This run uses the ASAP7 PDK with modified .lib files. The gates' delay, capacitance and power values were changed, so the results differ from those of the original ASAP7. The other PDK files (.lef, .gds, wire RC) are unchanged.

<file path="src/rtl/fp_add_pkg.sv">
// rtl/fp_add_pkg.sv - FP32 field layout, special constants and issue-queue FSM states
package fp_add_pkg;

    localparam int FP32_W = 32;
    localparam int EXP_W  = 8;
    localparam int MAN_W  = 23;

    localparam logic [FP32_W-1:0] FP32_POS_INF = 32'h7F80_0000;
    localparam logic [FP32_W-1:0] FP32_NEG_INF = 32'hFF80_0000;
    localparam logic [FP32_W-1:0] FP32_QNAN    = 32'h7FC0_0000;

    typedef struct packed {
        logic             sign;
        logic [EXP_W-1:0] exp;
        logic [MAN_W-1:0] man;
    } fp32_t;

    typedef struct packed {
        fp32_t a;
        fp32_t b;
    } op_pair_t;

    typedef enum logic {
        ST_FLUSH = 1'b0,
        ST_RUN   = 1'b1
    } state_t;

endpackage

</file>
<file path="src/rtl/sync_fifo.sv">
// rtl/sync_fifo.sv - synchronous first-word-fall-through FIFO with occupancy count
//
// Ports:
//   clk, reset          clock, synchronous active-high reset
//   wr_en, wr_data      push request (ignored when full)
//   rd_en               pop request (ignored when empty)
//   rd_data             head entry, valid whenever empty=0
//   empty, count        status; count ranges 0..DEPTH
module sync_fifo #(
    parameter int WIDTH = 32,
    parameter int DEPTH = 4
) (
    input  logic                     clk,
    input  logic                     reset,
    input  logic                     wr_en,
    input  logic [WIDTH-1:0]         wr_data,
    input  logic                     rd_en,
    output logic [WIDTH-1:0]         rd_data,
    output logic                     empty,
    output logic [$clog2(DEPTH):0]   count
);

    localparam int AW = $clog2(DEPTH);

    logic [WIDTH-1:0] mem [DEPTH];
    logic [AW-1:0]    wr_ptr;
    logic [AW-1:0]    rd_ptr;
    logic             full;
    logic             do_wr;
    logic             do_rd;

    assign full    = (count == (AW+1)'(DEPTH));
    assign empty   = (count == '0);
    assign do_wr   = wr_en && !full;
    assign do_rd   = rd_en && !empty;
    assign rd_data = mem[rd_ptr];

    always_ff @(posedge clk) begin
        if (reset) begin
            wr_ptr <= '0;
            rd_ptr <= '0;
            count  <= '0;
        end else begin
            if (do_wr) wr_ptr <= wr_ptr + AW'(1);
            if (do_rd) rd_ptr <= rd_ptr + AW'(1);
            count <= count + {{AW{1'b0}}, do_wr} - {{AW{1'b0}}, do_rd};
        end
    end

    // Storage carries no reset: contents are only observed through count/empty.
    always_ff @(posedge clk) begin
        if (do_wr) mem[wr_ptr] <= wr_data;
    end

endmodule

</file>
<file path="src/rtl/fp_add_issue_queue.sv">
// rtl/fp_add_issue_queue.sv - credit-gated issue queue in front of a stall-free FP32 adder
//
// Ports:
//   clk, reset                    clock, synchronous active-high reset
//   in_valid/in_ready/in_op_a/b   operand pair input stream
//   add_en/add_op_1/add_op_2      issue strobe and operands to the adder
//   add_res/add_val               result return from the adder
//   out_valid/out_ready/out_res   result output stream (FWFT head)
//   inflight                      issued operations whose result has not returned
//   err_spurious                  sticky flag for a result nobody asked for
module fp_add_issue_queue
    import fp_add_pkg::*;
#(
    parameter int W         = FP32_W,
    parameter int OP_DEPTH  = 4,
    parameter int RES_DEPTH = 8,
    parameter int ADD_LAT   = 1
) (
    input  logic                        clk,
    input  logic                        reset,
    input  logic                        in_valid,
    output logic                        in_ready,
    input  logic [W-1:0]                in_op_a,
    input  logic [W-1:0]                in_op_b,
    output logic                        add_en,
    output logic [W-1:0]                add_op_1,
    output logic [W-1:0]                add_op_2,
    input  logic [W-1:0]                add_res,
    input  logic                        add_val,
    output logic                        out_valid,
    input  logic                        out_ready,
    output logic [W-1:0]                out_res,
    output logic [$clog2(RES_DEPTH):0]  inflight,
    output logic                        err_spurious
);

    localparam int CW  = $clog2(RES_DEPTH) + 1;
    localparam int OCW = $clog2(OP_DEPTH) + 1;
    localparam int FW  = $clog2(ADD_LAT + 1) + 1;

    state_t          state_q;
    state_t          state_d;
    logic [FW-1:0]   flush_cnt;
    logic            run;

    logic [2*W-1:0]  op_head;
    logic            op_empty;
    logic [OCW-1:0]  op_count;
    logic            op_push;

    logic            res_empty;
    logic [CW-1:0]   res_count;

    logic [CW:0]     credit_used;
    logic            issue;
    logic            ret;
    logic            spur;

    // FLUSH covers the cycles in which the adder may still emit results for
    // operations issued before reset; those must not be counted or flagged.
    always_ff @(posedge clk) begin
        if (reset) begin
            state_q   <= ST_FLUSH;
            flush_cnt <= FW'(ADD_LAT);
        end else begin
            state_q <= state_d;
            if (state_q == ST_FLUSH && flush_cnt != '0) flush_cnt <= flush_cnt - FW'(1);
        end
    end

    always_comb begin
        state_d = state_q;
        if (state_q == ST_FLUSH && flush_cnt == '0) state_d = ST_RUN;
    end

    assign run = (state_q == ST_RUN);

    assign in_ready = !reset && run && (op_count < OCW'(OP_DEPTH));
    assign op_push  = in_valid && in_ready;

    sync_fifo #(
        .WIDTH (2*W),
        .DEPTH (OP_DEPTH)
    ) u_op_fifo (
        .clk     (clk),
        .reset   (reset),
        .wr_en   (op_push),
        .wr_data ({in_op_a, in_op_b}),
        .rd_en   (issue),
        .rd_data (op_head),
        .empty   (op_empty),
        .count   (op_count)
    );

    // Every issued op owns a result-FIFO slot until it is popped, so the
    // adder can never return a result with nowhere to put it.
    assign credit_used = {1'b0, res_count} + {1'b0, inflight};
    assign issue       = run && !op_empty && (credit_used < (CW+1)'(RES_DEPTH));
    assign ret         = add_val && (inflight != '0);
    assign spur        = add_val && (inflight == '0) && run;

    always_ff @(posedge clk) begin
        if (reset) begin
            add_en   <= 1'b0;
            add_op_1 <= '0;
            add_op_2 <= '0;
        end else begin
            add_en <= issue;
            if (issue) begin
                add_op_1 <= op_head[2*W-1:W];
                add_op_2 <= op_head[W-1:0];
            end
        end
    end

    always_ff @(posedge clk) begin
        if (reset) begin
            inflight <= '0;
        end else if (issue && !ret) begin
            inflight <= inflight + CW'(1);
        end else if (!issue && ret) begin
            inflight <= inflight - CW'(1);
        end
    end

    always_ff @(posedge clk) begin
        if (reset) begin
            err_spurious <= 1'b0;
        end else if (spur) begin
            err_spurious <= 1'b1;
        end
    end

    sync_fifo #(
        .WIDTH (W),
        .DEPTH (RES_DEPTH)
    ) u_res_fifo (
        .clk     (clk),
        .reset   (reset),
        .wr_en   (ret),
        .wr_data (add_res),
        .rd_en   (out_ready),
        .rd_data (out_res),
        .empty   (res_empty),
        .count   (res_count)
    );

    assign out_valid = !res_empty;

    a_no_res_overflow: assert property (@(posedge clk) disable iff (reset)
        !(ret && res_count == CW'(RES_DEPTH)));

endmodule
</file>
<file path="config.mk">
export PLATFORM = asap7
export DESIGN_NAME = fp_add_issue_queue
export DESIGN_NICKNAME = d
export VERILOG_FILES = /design/src/rtl/fp_add_pkg.sv /design/src/rtl/sync_fifo.sv /design/src/rtl/fp_add_issue_queue.sv
export SDC_FILE = /design/constraint.sdc
export NUM_CORES = 1
export LEC_CHECK = 0
export BUFFER_PORTS_ARGS = -buffer_cell BUFx4_ASAP7_75t_R
export CORE_ASPECT_RATIO = 1.1
export CORE_UTILIZATION = 51
export CORNER = WC
export DETAILED_ROUTE_END_ITERATION = 8
export PLACE_DENSITY = 0.71
export SYNTH_ARGS = -nofsm -noshare
export SYNTH_HDL_FRONTEND = slang
export SYNTH_HIERARCHICAL = 1
export SYNTH_MINIMUM_KEEP_SIZE = 0
export SYNTH_SLANG_ARGS = --single-unit
export WC_NLDM_LIB_FILES = /design/modified/asap7sc7p5t_AO_RVT_SS_nldm_211120.lib /design/modified/asap7sc7p5t_INVBUF_RVT_SS_nldm_220122.lib /design/modified/asap7sc7p5t_OA_RVT_SS_nldm_211120.lib /design/modified/asap7sc7p5t_SIMPLE_RVT_SS_nldm_211120.lib /design/modified/asap7sc7p5t_SEQ_RVT_SS_nldm_220123.lib
</file>
<file path="constraint.sdc">
# times in ps, capacitances in fF
create_clock -name clk -period 950 [get_ports clk]
set_input_delay 95 -clock clk [delete_from_list [all_inputs] [get_ports clk]]
set_output_delay 95 -clock clk [all_outputs]
set_load 2 [all_outputs]
</file>
<file path="asap7_excerpts/config.mk">
# Some lines of asap7/config.mk
# A value set with ?= is a default, which the design's own settings replace.
export DONT_USE_CELLS          = *x1p*_ASAP7* *xp*_ASAP7*
export DONT_USE_CELLS          += SDF* ICG*
export IO_PLACER_H             ?= M4
export IO_PLACER_V             ?= M5
export PLACE_DENSITY ?= 0.60
export MIN_ROUTING_LAYER       ?= M2
export MIN_CLK_ROUTING_LAYER   ?= M4
export MAX_ROUTING_LAYER       ?= M7
</file>
<file path="asap7_excerpts/tech.lef">
# Some lines of asap7/lef/asap7_tech_1x_201209.lef
LAYER M2
  TYPE ROUTING ;
  DIRECTION HORIZONTAL ;
  WIDTH 0.018 ;
  PITCH 0.045 0.036 ;
END M2
LAYER M3
  TYPE ROUTING ;
  DIRECTION VERTICAL ;
  PITCH 0.036 ;
  WIDTH 0.018 ;
END M3
LAYER M4
  TYPE ROUTING ;
  DIRECTION HORIZONTAL ;
  PITCH 0.048 ;
  WIDTH 0.024 ;
END M4
LAYER M5
  TYPE ROUTING ;
  DIRECTION VERTICAL ;
  PITCH 0.048 ;
  WIDTH 0.024 ;
END M5
LAYER M6
  TYPE ROUTING ;
  DIRECTION HORIZONTAL ;
  PITCH 0.064 ;
  WIDTH 0.032 ;
END M6
LAYER M7
  TYPE ROUTING ;
  DIRECTION VERTICAL ;
  PITCH 0.064 ;
  WIDTH 0.032 ;
  TYPE ROUTING ;
  DIRECTION VERTICAL ;
END M7
# Some lines of asap7/lef/asap7sc7p5t_28_R_1x_220121a.lef
SITE asap7sc7p5t
  CLASS CORE ;
  SIZE 0.054 BY 0.270 ;
END asap7sc7p5t
</file>
<file path="asap7_excerpts/setRC.tcl">
# Some lines of asap7/setRC.tcl
# Resistance in kohm and capacitance in fF, per um of wire. Final timing uses extracted values instead.
set_layer_rc -layer M2 -resistance 4.62311E-02 -capacitance 1.84542E-01
set_layer_rc -layer M3 -resistance 3.63251E-02 -capacitance 1.53955E-01
set_layer_rc -layer M4 -resistance 2.03083E-02 -capacitance 1.89434E-01
set_layer_rc -layer M5 -resistance 1.93005E-02 -capacitance 1.71593E-01
set_layer_rc -layer M6 -resistance 1.18619E-02 -capacitance 1.76146E-01
set_layer_rc -layer M7 -resistance 1.25311E-02 -capacitance 1.47030E-01
set_wire_rc -signal -resistance 3.23151E-02 -capacitance 1.73323E-01
set_wire_rc -clock -resistance 5.13971E-02 -capacitance 1.44549E-01
</file>
<file path="asap7_excerpts/modified/cells.lib">
/* modified .lib (not the original values) */
/* Excerpt of the modified library that the flow read. It holds, for a selection of cell families,
   the type with the most total area after synthesis of the first run. It also covers part of the
   worst setup path after synthesis of the first run. Some of that path's arcs have their delay
   table, with only the index points near the path's slews and loads. Of an arc's conditions, only
   those that set its delay on the path are kept. The other tables are samples, cut to their first
   index points. Units and nominal conditions, the same in each file, are given once. Other cells,
   attributes and tables are omitted. */
/* /design/modified/asap7sc7p5t_AO_RVT_SS_nldm_211120.lib (modified) */
library (asap7sc7p5t_AO_RVT_SS_nldm_211120) {
  delay_model : table_lookup;
  capacitive_load_unit (1,ff);
  leakage_power_unit : "1pW";
  time_unit : "1ps";
  voltage_unit : "1V";
  input_threshold_pct_fall : 50;
  input_threshold_pct_rise : 50;
  nom_voltage : 0.63;
  output_threshold_pct_fall : 50;
  output_threshold_pct_rise : 50;
  slew_lower_threshold_pct_fall : 10;
  slew_lower_threshold_pct_rise : 10;
  slew_upper_threshold_pct_fall : 90;
  slew_upper_threshold_pct_rise : 90;
  lu_table_template (delay_template_7x7_x1) {
    variable_1 : input_net_transition;
    variable_2 : total_output_net_capacitance;
  }
  power_lut_template (power_template_7x7_x1) {
    variable_1 : input_transition_time;
    variable_2 : total_output_net_capacitance;
  }
  cell (AO21x1_ASAP7_75t_R) {
    area : 0.08748;
    leakage_power () {
      value : 781.829;
    }
    pin (Y) {
      direction : output;
      function : "(A1 * A2) + (B)";
      timing () {
        related_pin : "B";
        timing_sense : positive_unate;
        timing_type : combinational;
        when : "(!A1 * A2)";
        cell_fall (delay_template_7x7_x1) {
          index_1 ("10, 20, 40");
          index_2 ("1.44, 2.88");
          values ( \
            "26.7682, 32.4805", \
            "28.4643, 34.1767", \
            "31.8549, 37.5854" \
          );
        }
      }
      internal_power () {
        related_pin : "B";
        when : "(!A1 * !A2)";
        rise_power (power_template_7x7_x1) {
          index_1 ("5, 10, 20");
          index_2 ("0.72, 1.44");
          values ( \
            "0.0941268, 0.0972146", \
            "0.0914003, 0.0946076", \
            "0.0863873, 0.0892251" \
          );
        }
      }
    }
    pin (A1) {
      direction : input;
      capacitance : 0.42704;
    }
    pin (A2) {
      direction : input;
      capacitance : 0.438449;
    }
    pin (B) {
      direction : input;
      capacitance : 0.439187;
    }
  }
}
/* /design/modified/asap7sc7p5t_INVBUF_RVT_SS_nldm_220122.lib (modified) */
library (asap7sc7p5t_INVBUF_RVT_SS_nldm_211120) {
  lu_table_template (delay_template_7x7_x1) {
    variable_1 : input_net_transition;
    variable_2 : total_output_net_capacitance;
  }
  cell (BUFx2_ASAP7_75t_R) {
    area : 0.0729;
    leakage_power () {
      value : 961.809;
    }
    pin (Y) {
      direction : output;
      function : "A";
      timing () {
        related_pin : "A";
        timing_sense : positive_unate;
        timing_type : combinational;
        cell_fall (delay_template_7x7_x1) {
          index_1 ("5, 10, 20, 40");
          index_2 ("1.44, 2.88, 5.76");
          values ( \
            "31.5668, 36.8645, 45.8701", \
            "33.4501, 38.7308, 47.7491", \
            "37.5726, 42.872, 51.8782", \
            "45.5877, 50.8959, 59.8663" \
          );
        }
      }
    }
    pin (A) {
      direction : input;
      capacitance : 0.55715;
    }
  }
  cell (INVx1_ASAP7_75t_R) {
    area : 0.04374;
    leakage_power () {
      value : 466.724;
    }
    pin (Y) {
      direction : output;
      function : "!A";
      timing () {
        related_pin : "A";
        timing_sense : negative_unate;
        timing_type : combinational;
        cell_fall (delay_template_7x7_x1) {
          index_1 ("20, 40");
          index_2 ("0.72, 1.44");
          values ( \
            "9.72455, 12.6021", \
            "13.1129, 17.1795" \
          );
        }
      }
    }
    pin (A) {
      direction : input;
      capacitance : 0.503526;
    }
  }
}
/* /design/modified/asap7sc7p5t_OA_RVT_SS_nldm_211120.lib (modified) */
library (asap7sc7p5t_OA_RVT_SS_nldm_211120) {
  lu_table_template (delay_template_7x7_x1) {
    variable_1 : input_net_transition;
    variable_2 : total_output_net_capacitance;
  }
  power_lut_template (power_template_7x7_x1) {
    variable_1 : input_transition_time;
    variable_2 : total_output_net_capacitance;
  }
  cell (OA211x2_ASAP7_75t_R) {
    area : 0.11664;
    leakage_power () {
      value : 1638.65;
    }
    pin (Y) {
      direction : output;
      function : "(A1 * B * C) + (A2 * B * C)";
      timing () {
        related_pin : "A1";
        timing_sense : positive_unate;
        timing_type : combinational;
        cell_rise (delay_template_7x7_x1) {
          index_1 ("5, 10, 20");
          index_2 ("1.44, 2.88, 5.76");
          values ( \
            "48.0491, 56.3352, 70.2055", \
            "49.8112, 58.077, 71.964", \
            "53.572, 61.862, 75.7248" \
          );
        }
      }
      internal_power () {
        related_pin : "C";
        when : "(!A1 * A2 * B)";
        rise_power (power_template_7x7_x1) {
          index_1 ("5, 10");
          index_2 ("1.44, 2.88");
          values ( \
            "0.161508, 0.165741", \
            "0.160749, 0.164994" \
          );
        }
      }
    }
    pin (A1) {
      direction : input;
      capacitance : 0.389165;
    }
    pin (A2) {
      direction : input;
      capacitance : 0.414007;
    }
    pin (B) {
      direction : input;
      capacitance : 0.31385;
    }
    pin (C) {
      direction : input;
      capacitance : 0.322634;
    }
  }
}
/* /design/modified/asap7sc7p5t_SIMPLE_RVT_SS_nldm_211120.lib (modified) */
library (asap7sc7p5t_SIMPLE_RVT_SS_nldm_211120) {
  lu_table_template (delay_template_7x7_x1) {
    variable_1 : input_net_transition;
    variable_2 : total_output_net_capacitance;
  }
  cell (AND3x1_ASAP7_75t_R) {
    area : 0.08748;
    leakage_power () {
      value : 693.588;
    }
    pin (Y) {
      direction : output;
      function : "(A * B * C)";
      timing () {
        related_pin : "C";
        timing_sense : positive_unate;
        timing_type : combinational;
        cell_fall (delay_template_7x7_x1) {
          index_1 ("80, 160, 320");
          index_2 ("0.72, 1.44");
          values ( \
            "30.548, 33.6469", \
            "38.8667, 42.1752", \
            "49.1522, 52.9611" \
          );
        }
      }
    }
    pin (A) {
      direction : input;
      capacitance : 0.488315;
    }
    pin (B) {
      direction : input;
      capacitance : 0.454908;
    }
    pin (C) {
      direction : input;
      capacitance : 0.454205;
    }
  }
  cell (FAx1_ASAP7_75t_R) {
    area : 0.20412;
    leakage_power () {
      value : 1379.55;
    }
    pin (CON) {
      direction : output;
      function : "(!A * !B) + (!A * !CI) + (!B * !CI)";
      timing () {
        related_pin : "B";
        timing_sense : negative_unate;
        timing_type : combinational;
        when : "(!A * CI)";
        cell_rise (delay_template_7x7_x1) {
          index_1 ("5, 10, 20, 40");
          index_2 ("0.72, 1.44");
          values ( \
            "22.0487, 28.6661", \
            "22.8377, 29.4761", \
            "24.6897, 31.3897", \
            "28.8882, 35.5842" \
          );
        }
      }
    }
    pin (SN) {
      direction : output;
      function : "(A * B * !CI) + (A * !B * CI) + (!A * B * CI) + (!A * !B * !CI)";
    }
    pin (A) {
      direction : input;
      capacitance : 1.76549;
    }
    pin (B) {
      direction : input;
      capacitance : 1.93176;
    }
    pin (CI) {
      direction : input;
      capacitance : 1.46591;
    }
  }
  cell (NAND2x1_ASAP7_75t_R) {
    area : 0.08748;
    leakage_power () {
      value : 601.741;
    }
    pin (Y) {
      direction : output;
      function : "(!A) + (!B)";
    }
    pin (A) {
      direction : input;
      capacitance : 0.924899;
    }
    pin (B) {
      direction : input;
      capacitance : 0.924444;
    }
  }
  cell (NAND2x2_ASAP7_75t_R) {
    area : 0.1458;
    pin (Y) {
      direction : output;
      function : "(!A) + (!B)";
      timing () {
        related_pin : "A";
        timing_sense : negative_unate;
        timing_type : combinational;
        cell_fall (delay_template_7x7_x1) {
          index_1 ("40, 80");
          index_2 ("1.44, 2.88, 5.76");
          values ( \
            "20.2582, 24.9436, 33.0934", \
            "25.7377, 31.8534, 41.9518" \
          );
        }
      }
    }
    pin (A) {
      direction : input;
      capacitance : 1.79122;
    }
    pin (B) {
      direction : input;
      capacitance : 1.91095;
    }
  }
  cell (NOR2x1_ASAP7_75t_R) {
    area : 0.08748;
    leakage_power () {
      value : 500.436;
    }
    pin (Y) {
      direction : output;
      function : "(!A * !B)";
      timing () {
        related_pin : "A";
        timing_sense : negative_unate;
        timing_type : combinational;
        cell_rise (delay_template_7x7_x1) {
          index_1 ("5, 10, 20");
          index_2 ("0.72, 1.44, 2.88");
          values ( \
            "15.1997, 20.2683, 30.2949", \
            "16.9787, 22.0849, 32.1527", \
            "20.0584, 25.2028, 35.3318" \
          );
        }
      }
    }
    pin (A) {
      direction : input;
      capacitance : 0.808576;
    }
    pin (B) {
      direction : input;
      capacitance : 0.821862;
    }
  }
  cell (OR3x1_ASAP7_75t_R) {
    area : 0.08748;
    leakage_power () {
      value : 516.748;
    }
    pin (Y) {
      direction : output;
      function : "(A) + (B) + (C)";
    }
    pin (A) {
      direction : input;
      capacitance : 0.444835;
    }
    pin (B) {
      direction : input;
      capacitance : 0.413831;
    }
    pin (C) {
      direction : input;
      capacitance : 0.414253;
    }
  }
  cell (OR4x1_ASAP7_75t_R) {
    area : 0.10206;
    pin (Y) {
      direction : output;
      function : "(A) + (B) + (C) + (D)";
      timing () {
        related_pin : "C";
        timing_sense : positive_unate;
        timing_type : combinational;
        cell_fall (delay_template_7x7_x1) {
          index_1 ("10, 20");
          index_2 ("0.72, 1.44");
          values ( \
            "44.3287, 49.2538", \
            "45.7865, 50.7059" \
          );
        }
      }
    }
    pin (A) {
      direction : input;
      capacitance : 0.44873;
    }
    pin (B) {
      direction : input;
      capacitance : 0.413003;
    }
    pin (C) {
      direction : input;
      capacitance : 0.409741;
    }
    pin (D) {
      direction : input;
      capacitance : 0.425206;
    }
  }
  cell (XNOR2x2_ASAP7_75t_R) {
    area : 0.16038;
    leakage_power () {
      value : 1574.38;
    }
    pin (Y) {
      direction : output;
      function : "(A * B) + (!A * !B)";
      timing () {
        related_pin : "B";
        timing_sense : negative_unate;
        timing_type : combinational;
        when : "!A";
        cell_fall (delay_template_7x7_x1) {
          index_1 ("20, 40, 80");
          index_2 ("1.44, 2.88");
          values ( \
            "43.6422, 48.0086", \
            "47.865, 52.2386", \
            "53.8925, 58.2409" \
          );
        }
      }
    }
    pin (A) {
      direction : input;
      capacitance : 0.839038;
    }
    pin (B) {
      direction : input;
      capacitance : 0.798676;
    }
  }
}
/* /design/modified/asap7sc7p5t_SEQ_RVT_SS_nldm_220123.lib (modified) */
library (asap7sc7p5t_SEQ_RVT_SS_nldm_220123) {
  lu_table_template (delay_template_7x7) {
    variable_1 : input_net_transition;
    variable_2 : total_output_net_capacitance;
  }
  power_lut_template (passive_power_template_7x1) {
    variable_1 : input_transition_time;
  }
  cell (DFFHQNx1_ASAP7_75t_R) {
    area : 0.2916;
    leakage_power () {
      value : 1196.33;
    }
    pin (QN) {
      direction : output;
      function : "IQN";
      timing () {
        related_pin : "CLK";
        timing_sense : non_unate;
        timing_type : rising_edge;
        cell_fall (delay_template_7x7) {
          index_1 ("5, 10");
          index_2 ("5.76, 11.52");
          values ( \
            "136.711, 175.71", \
            "138.995, 177.987" \
          );
        }
      }
    }
    pin (CLK) {
      direction : input;
      capacitance : 0.334978;
      internal_power () {
        when : "(!D * !QN)";
        fall_power (passive_power_template_7x1) {
          index_1 ("5, 10");
          values ( \
            "0.401659, 0.399787" \
          );
        }
      }
    }
    pin (D) {
      direction : input;
      capacitance : 0.393545;
    }
    ff (IQN,IQNN) {
      clocked_on : "CLK";
      next_state : "!D";
    }
  }
}
</file>
# results with the modified .lib
* Use of the excerpt's cells after synthesis of the first run
** Instances and area
- DFFHQNx1 :: count 607, total area 177.001 µm²
- AO21x1 :: count 409, total area 35.779 µm²
- OA211x2 :: count 233, total area 27.177 µm²
- NOR2x1 :: count 232, total area 20.295 µm²
- INVx1 :: count 449, total area 19.639 µm²
- NAND2x1 :: count 170, total area 14.872 µm²
- BUFx2 :: count 184, total area 13.414 µm²
- OR3x1 :: count 135, total area 11.810 µm²
- AND3x1 :: count 116, total area 10.148 µm²
- XNOR2x2 :: count 8, total area 1.283 µm²
- NAND2x2 :: count 3, total area 0.437 µm²
- FAx1 :: count 2, total area 0.408 µm²
- OR4x1 :: count 3, total area 0.306 µm²
- other types (26) :: count 807, total area 90.527 µm²
- total :: count 3358, total area 423.097 µm²

* Slew, load and delay along the worst setup path after synthesis of the first run
Ideal clock, no wire load.
** Launch
- Path type :: register to register
- Launch clock arrival :: 0.0 ps
** Arc by arc
- DFFHQNx1 :: arc CLK to QN, transitions rise to fall, input slew 0.0 ps, fanout 6, load capacitance 5.77 fF, cell delay 134.5 ps, output arrival 134.5 ps
- AND3x1 :: arc C to Y, transitions fall to fall, input slew 102.2 ps, fanout 1, load capacitance 0.56 fF, cell delay 32.1 ps, output arrival 166.7 ps
- BUFx2 :: arc A to Y, transitions fall to fall, input slew 10.0 ps, fanout 3, load capacitance 1.22 fF, cell delay 32.6 ps, output arrival 199.3 ps
- OR4x1 :: arc C to Y, transitions fall to fall, input slew 15.8 ps, fanout 2, load capacitance 1.32 fF, cell delay 49.3 ps, output arrival 248.6 ps
- AOI21x1 :: arc B to Y, transitions fall to rise, input slew 22.7 ps, fanout 4, load capacitance 3.55 fF, cell delay 27.8 ps, output arrival 276.4 ps
- NAND2x2 :: arc A to Y, transitions rise to fall, input slew 45.1 ps, fanout 6, load capacitance 4.01 fF, cell delay 29.1 ps, output arrival 305.5 ps
- BUFx2 :: arc A to Y, transitions fall to fall, input slew 32.7 ps, fanout 10, load capacitance 4.55 fF, cell delay 53.2 ps, output arrival 358.7 ps
- INVx1 :: arc A to Y, transitions fall to rise, input slew 34.1 ps, fanout 4, load capacitance 2.47 fF, cell delay 23.3 ps, output arrival 382.0 ps
- INVx1 :: arc A to Y, transitions rise to fall, input slew 31.2 ps, fanout 3, load capacitance 1.21 fF, cell delay 14.0 ps, output arrival 396.1 ps
- OR2x2 :: arc A to Y, transitions fall to fall, input slew 14.6 ps, fanout 2, load capacitance 1.36 fF, cell delay 29.4 ps, output arrival 425.5 ps
- AO21x1 :: arc B to Y, transitions fall to fall, input slew 13.4 ps, fanout 1, load capacitance 1.93 fF, cell delay 29.3 ps, output arrival 454.8 ps
- FAx1 :: arc B to CON, transitions fall to rise, input slew 19.5 ps, fanout 1, load capacitance 0.80 fF, cell delay 25.3 ps, output arrival 480.2 ps
- XNOR2x2 :: arc B to Y, transitions rise to fall, input slew 50.2 ps, fanout 1, load capacitance 0.72 fF, cell delay 47.2 ps, output arrival 527.4 ps
- XNOR2x2 :: arc B to Y, transitions fall to rise, input slew 13.7 ps, fanout 1, load capacitance 0.44 fF, cell delay 32.2 ps, output arrival 559.5 ps
- AND2x2 :: arc B to Y, transitions rise to rise, input slew 10.2 ps, fanout 1, load capacitance 0.39 fF, cell delay 18.2 ps, output arrival 577.7 ps
** At the end point
- Arrival time :: 577.7 ps
- Required time :: 916.3 ps
- Setup slack :: 338.6 ps

# results with the modified .lib
==> impl_metrics.toml, run 1 <==
[die]
start_util_pct = 51.46
rows = 111
die_w_um = 29.46
die_h_um = 32.21
io_pins = 205
coreArea_um2 = 822.1
dieArea_um2 = 948.9

[timing]
fin_tns_setup_ps = 0
setup_ws_ps = 99.93
rsz0062_at_grt = "false"
drv_slew = 0
max_slew_margin_pct = 5.025
worstMarginPinSlew_ps = 303.9
period_minus_slack_ps = 850.1
final-setup-viol-count = 0
fin_hold_ws_ps = 6.609
fin_crit_sh_pct = 89.48
fmax_mhz = 1176
hold_viol = 0
skew_ps = 17.84

[yosys]
ys_ff_latch = 607
synth_cells = 3358
syn_area_um2 = 423.1
ys_warn_count = 34
synthArstFlopShare_pct = 0
synth-main-ff-cell = "DFFHQNx1"
yosys.cell_types.count = 39
syn-num-nets = 3461
synth_most_common_cell = "DFFHQNx1"
ys_top_cells_by_count = "DFFHQNx1, INVx1, AO21x1, AO21x2, OA211x2"
yosysSeqAreaShare_pct = 41.83
synth.top_cell.area_share_pct = 41.83
syn_avg_cell_area_um2 = 0.1260
netlist.top_cell.by_area = "DFFHQNx1"
ys_top_cells_by_area = "DFFHQNx1, AO21x1, AO21x2"

[clocking]
cts_buffer_depth = 3
clk_pin_slew_ps = 29
post_cts_resized = 0
cts-buffers-inserted = 29
clk_latency_ps = 172
cts_sinks = 607
htreeDepth = 1
cts-root-buf = "BUFx8"
cts_tree = "done"

[power_and_ir_drop]
p_leak_nw = 2870
powerDensity_nw_per_um2 = 3893
p_total_mw = 1.747
peakVddDrop_uv = 3630

[worst_setup_path]
worstPathArrival_ps = 755
cp.required_ps = 855
crit_type = "reg -> out"
endpoint_kind = "primary output"
critPathMaxFanout = 50
start_kind = "register"

[layout]
area_growth_pct = 6.082
antenna_cells = 0
final_area_um2 = 448.8
layout-drive-gt1-share_pct = 34.13
instances_no_fill = 3809
final_util_pct = 54.59
layout.nets = 3615
nFillCells = 4145

[routing]
vias = 29150
drt-initial-drc-count = 681
routed_via_density = 7.653
post_drt_wl_per_cell_um = 2.414
final_antenna_net_count = 0
drc = 0
drt_wl_total_um = 9194
drtPass1Iterations = 6

[worst_hold_path]
hp-class = "in -> reg"

[global_routing]
grt_pass1_wl_um = 14160
grt_start_max_net_pins = 133
grt_usage_pct = 11.34
grt_pass1_vias = 27210
overflow = 0

[flow_run]
drv_cap = 0

[status]
status = "complete, no violations"

[placed_design]
post_dp_cell_area_um2 = 422.6
portBuffers = 204
post-place-cells = 3544
dp_hpwl_um = 5383
gp_congestion = 0.5653
pre_cts_ws_ps = 181.6
## power breakdown
part	switching, mW	total (mW)	internal, mW
registers	0.0618	0.738	0.675
clock network	0.171	0.405	0.234
logic	0.236	0.604	0.366
total	0.469	1.75	1.27
## cells by family (layout without fill, tap and decap cells)
kind of cell	after synthesis	in the layout	share of synthesized area, %
buffers and inverters	790	963	12.68
flip-flops	607	607	41.83
XOR/XNOR	12	12	0.4549
AO/OA/AOI/OAI	1257	1257	30.57
AND/OR/NAND/NOR	690	690	14.37
adder cells (fa/ha/maj)	2	2	0.09649
## worst paths after layout
kind	startpoint	end	slack [ps]	depth (start not counted)
worst min-delay path	add_res[8]	u_res_fifo/mem[4][8]	7	4
worst min register to register	u_res_fifo/mem[4][31]	u_res_fifo/mem[4][31]	96	2
worst max-delay path	register	out_res[6]	100	5
worst max register to register	inflight[0]	u_res_fifo/mem[7][11]	161	8
## metal layers
layer  vias to the layer above  wire length (um)  GRT usage [%]
M1                       11380                 -              -
M2                       16000              3398          25.29
M3                        1562              4813          25.42
M4                         203               739          1.973
M5                           2               242          1.919
M6                           0                 0              0
M7                           -                 0              0
## what timing repair did
action | CTS | global route
endpoints found under the hold margin | 535 | 14
setup buffers | 0 | 0
hold buffers | 206 | 9
## area by class of cell
class                           count  area [um2]  share of cell area, %
Clock buffer                       37       9.681                  2.157
Timing Repair Buffer              459       40.43                  9.008
Clock inverter                     13      0.9185                 0.2047
Inverter                          454       20.06                  4.470
Tap cell                          278       8.106                  1.806
Sequential cell                   607       177.2                  39.47
Multi-Input combinational cell   1961       192.5                  42.88
## state kept, by name (all words and copies together) (netlist names), named ones only
register	count
u_op_fifo/mem	256
u_res_fifo/mem	256
add_op_1	32
add_op_2	32
inflight	4
u_res_fifo/count	4
u_op_fifo/count	3
u_res_fifo/rd_ptr	3
u_res_fifo/wr_ptr	3
flush_cnt	2
u_op_fifo/rd_ptr	2
u_op_fifo/wr_ptr	2
add_en	1
err_spurious	1
run	1
## worst max-delay path: stages (launching register included)
cell      delay [ps]
DFFHQNx2         178
BUFx3            118
OA211x2          134
OR3x1             44
OA21x2            40
BUFx4             52
## cell usage in the layout, fill, tap and decap left out, types with 2 or more instances in the layout
master / instances
XNOR2x2: 8
NAND2x2: 3
BUFx4f: 4
DFFHQNx2: 2
BUFx4: 204
AO21x2: 273
INVx1: 451
DFFHQNx3: 5
OA211x2: 233
BUFx10: 4
DFFHQNx1: 600
AO21x1: 409
BUFx16f: 26
BUFx3: 10
FAx1: 2
BUFx6f: 2
INVx2: 7
BUFx5: 6
INVx4: 3
NAND2x1: 170
AND4x1: 2
AOI22x1: 2
OR4x1: 3
AND3x1: 116
OAI21x1: 4
BUFx8: 3
AND2x2: 20
OR3x1: 135
OR2x2: 4
INVx3: 3
BUFx2: 237
AOI211x1: 2
OA21x2: 133
XOR2x2: 4
OR5x2: 2
AOI21x1: 195
NOR2x1: 232
No activity file was read; power rests on OpenSTA's default activity.
==> run 2: changes to the inputs <==
- ABC_AREA: unset -> 1
- MAX_ROUTING_LAYER: unset -> M5
- REMOVE_ABC_BUFFERS: unset -> 1
# results with the modified .lib
==> run 2 against run 1 <==
  * Register-to-register slack better by 130 ps
  * Area after synthesis grew 2.0%
  * Critical endpoint is now out_res[25]
  * Largest cell class unchanged
  * Clock power about the same
==> impl_metrics.toml, run 2 <==
[layout]
layout_commonest_cell = "DFFHQNx1"
layout-drive-gt1-share_pct = 26.16
final_cell_mix = "DFFHQNx1, AOI21x1, INVx1"
antenna_cells = 0
instances_no_fill = 3817
layout.nets = 3619
top_regs = "u_op_fifo/mem (256), u_res_fifo/mem (256)"
final_area_um2 = 458.0
area_growth_pct = 6.118
final_util_pct = 54.68

[die]
coreArea_um2 = 837.7
rows = 112
start_util_pct = 51.52
die_h_um = 32.51
die_w_um = 29.74
dieArea_um2 = 966.8
io_pins = 205

[placed_design]
gp_congestion = 0.5962
portBuffers = 204
post_dp_cell_area_um2 = 432.4
post-place-cells = 3566
dp_hpwl_um = 5121

[global_routing]
grt_pass1_vias = 26000
grt_usage_pct = 12.87
grt_pass1_wl_um = 12940
overflow = 0
grt_start_max_net_pins = 128

[worst_setup_path]
endpoint_kind = "primary output"
cp.required_ps = 855
worstPathArrival_ps = 743
crit_end = "out_res[25]"
crit_type = "reg -> out"
r2r_start = "u_op_fifo/count[2]"
reg2reg_depth = 10
r2r-end = "u_op_fifo/mem[3][42]"
start_kind = "register"
r2r_slack_ps = 288
critPathMaxFanout = 67

[timing]
skew_ps = 19.49
drv_slew = 0
period_minus_slack_ps = 837.9
final-setup-viol-count = 0
max_slew_margin_pct = 5.459
rsz0062_at_grt = "false"
fmax_mhz = 1193
worstMarginPinSlew_ps = 302.5
fin_crit_sh_pct = 88.20
hold_viol = 0

[power_and_ir_drop]
power_switching_uw = 511.2
p_comb_share_pct = 34.1
seqPwrFrac_pct = 43.3
power.internal_mw = 1.270
switching_share_pct = 28.65
peakVddDrop_uv = 1794
clkPwrFrac_pct = 22.6
p_leak_nw = 2768
powerDensity_nw_per_um2 = 3895

[routing]
drt_wl_total_um = 8019
drc = 0
post_drt_wl_per_cell_um = 2.101
wl_m2_um = 3306
m3WireLength_um = 4063
vias = 26870
final_antenna_net_count = 0
dr_wl_m4_um = 510
drt-initial-drc-count = 457
drtPass1Iterations = 6
routed_via_density = 7.040

[yosys]
synth_cells = 3338
syn_area_um2 = 431.6
ys_warn_count = 34
syn_avg_cell_area_um2 = 0.1293

[clocking]
post_cts_resized = 0
cts_sinks = 607
clk_pin_slew_ps = 29
htreeDepth = 1
cts-root-buf = "BUFx8"
cts-buffers-inserted = 29
clk_latency_ps = 173
cts_tree = "done"
cts_buffer_depth = 3

[flow_run]
drv_cap = 0

[worst_hold_path]
hp-class = "in -> reg"

[status]
status = "complete, no violations"
==> run 2: what timing repair did <==
action,4_1_cts,5_1_grt
hold buffers,196,3
setup buffers,0,0
endpoints found under the hold margin,533,4
==> run 2: power by group through the flow <==
stage	sequential [mW]	clock [mW]	combinational (mW)
after detailed placement	0.793	0	0.594
after global routing	0.778	0.425	0.642
final	0.773	0.403	0.608
after global placement	0.791	0	0.585
after floorplan	0.797	0	0.486
after CTS	0.773	0.408	0.610
==> run 2: area by class of cell <==
class | count | area, um2
clock buffer | 35 | 9.477
clock inverter | 16 | 1.210
fill | 4134 | 379.7
inverter | 491 | 21.71
multi-input combinational | 1952 | 201.2
sequential | 607 | 177.1
tap | 281 | 8.194
timing repair buffer | 435 | 39.12
==> run 2: through the flow <==
stage	setup TNS (ps)	worst slack [ps]	power (mW)	hold slack, ps
after floorplan	-112765	-1332	1.283	80.06
after global placement	0	251.1	1.376	85.34
after detailed placement	0	246.6	1.388	87.06
after CTS	0	122.7	1.792	0.4323
after global routing	0	89.40	1.846	0.06223
final	0	112.1	1.784	8.166
==> run 2: worst min path at each step <==
stage	start	endpoint	cells after the start	slack (ps)
3_3_place_gp	u_op_fifo/rd_ptr[1]	register	1	85
2_1_floorplan	reset	u_op_fifo/wr_ptr[1]	1	80
3_5_place_dp	u_res_fifo/mem[6][8]	u_res_fifo/mem[6][8]	1	87
5_1_grt	add_res[5]	u_res_fifo/mem[1][5]	4	0.06
6_report	add_res[11]	u_res_fifo/mem[4][11]	4	8
4_1_cts	add_res[26]	u_res_fifo/mem[7][26]	4	0.4
==> run 2: worst max-delay path, cell delays in order, from the launching register on <==
cell and delay (ps):
DFFHQNx3 190, BUFx10 95, BUFx24 82, OA21x2 73
OAI21x1 19, AOI22x1 19, BUFx4 51
==> run 2: layer usage <==
metal,vias up,global-route usage [%],part of all wire [%]
M7,-,-,0
M6,0,-,0
M5,0,1.264,1.7
M4,143,1.651,6.4
M3,1004,21.38,51
M2,14790,23.39,41
M1,10930,-,-
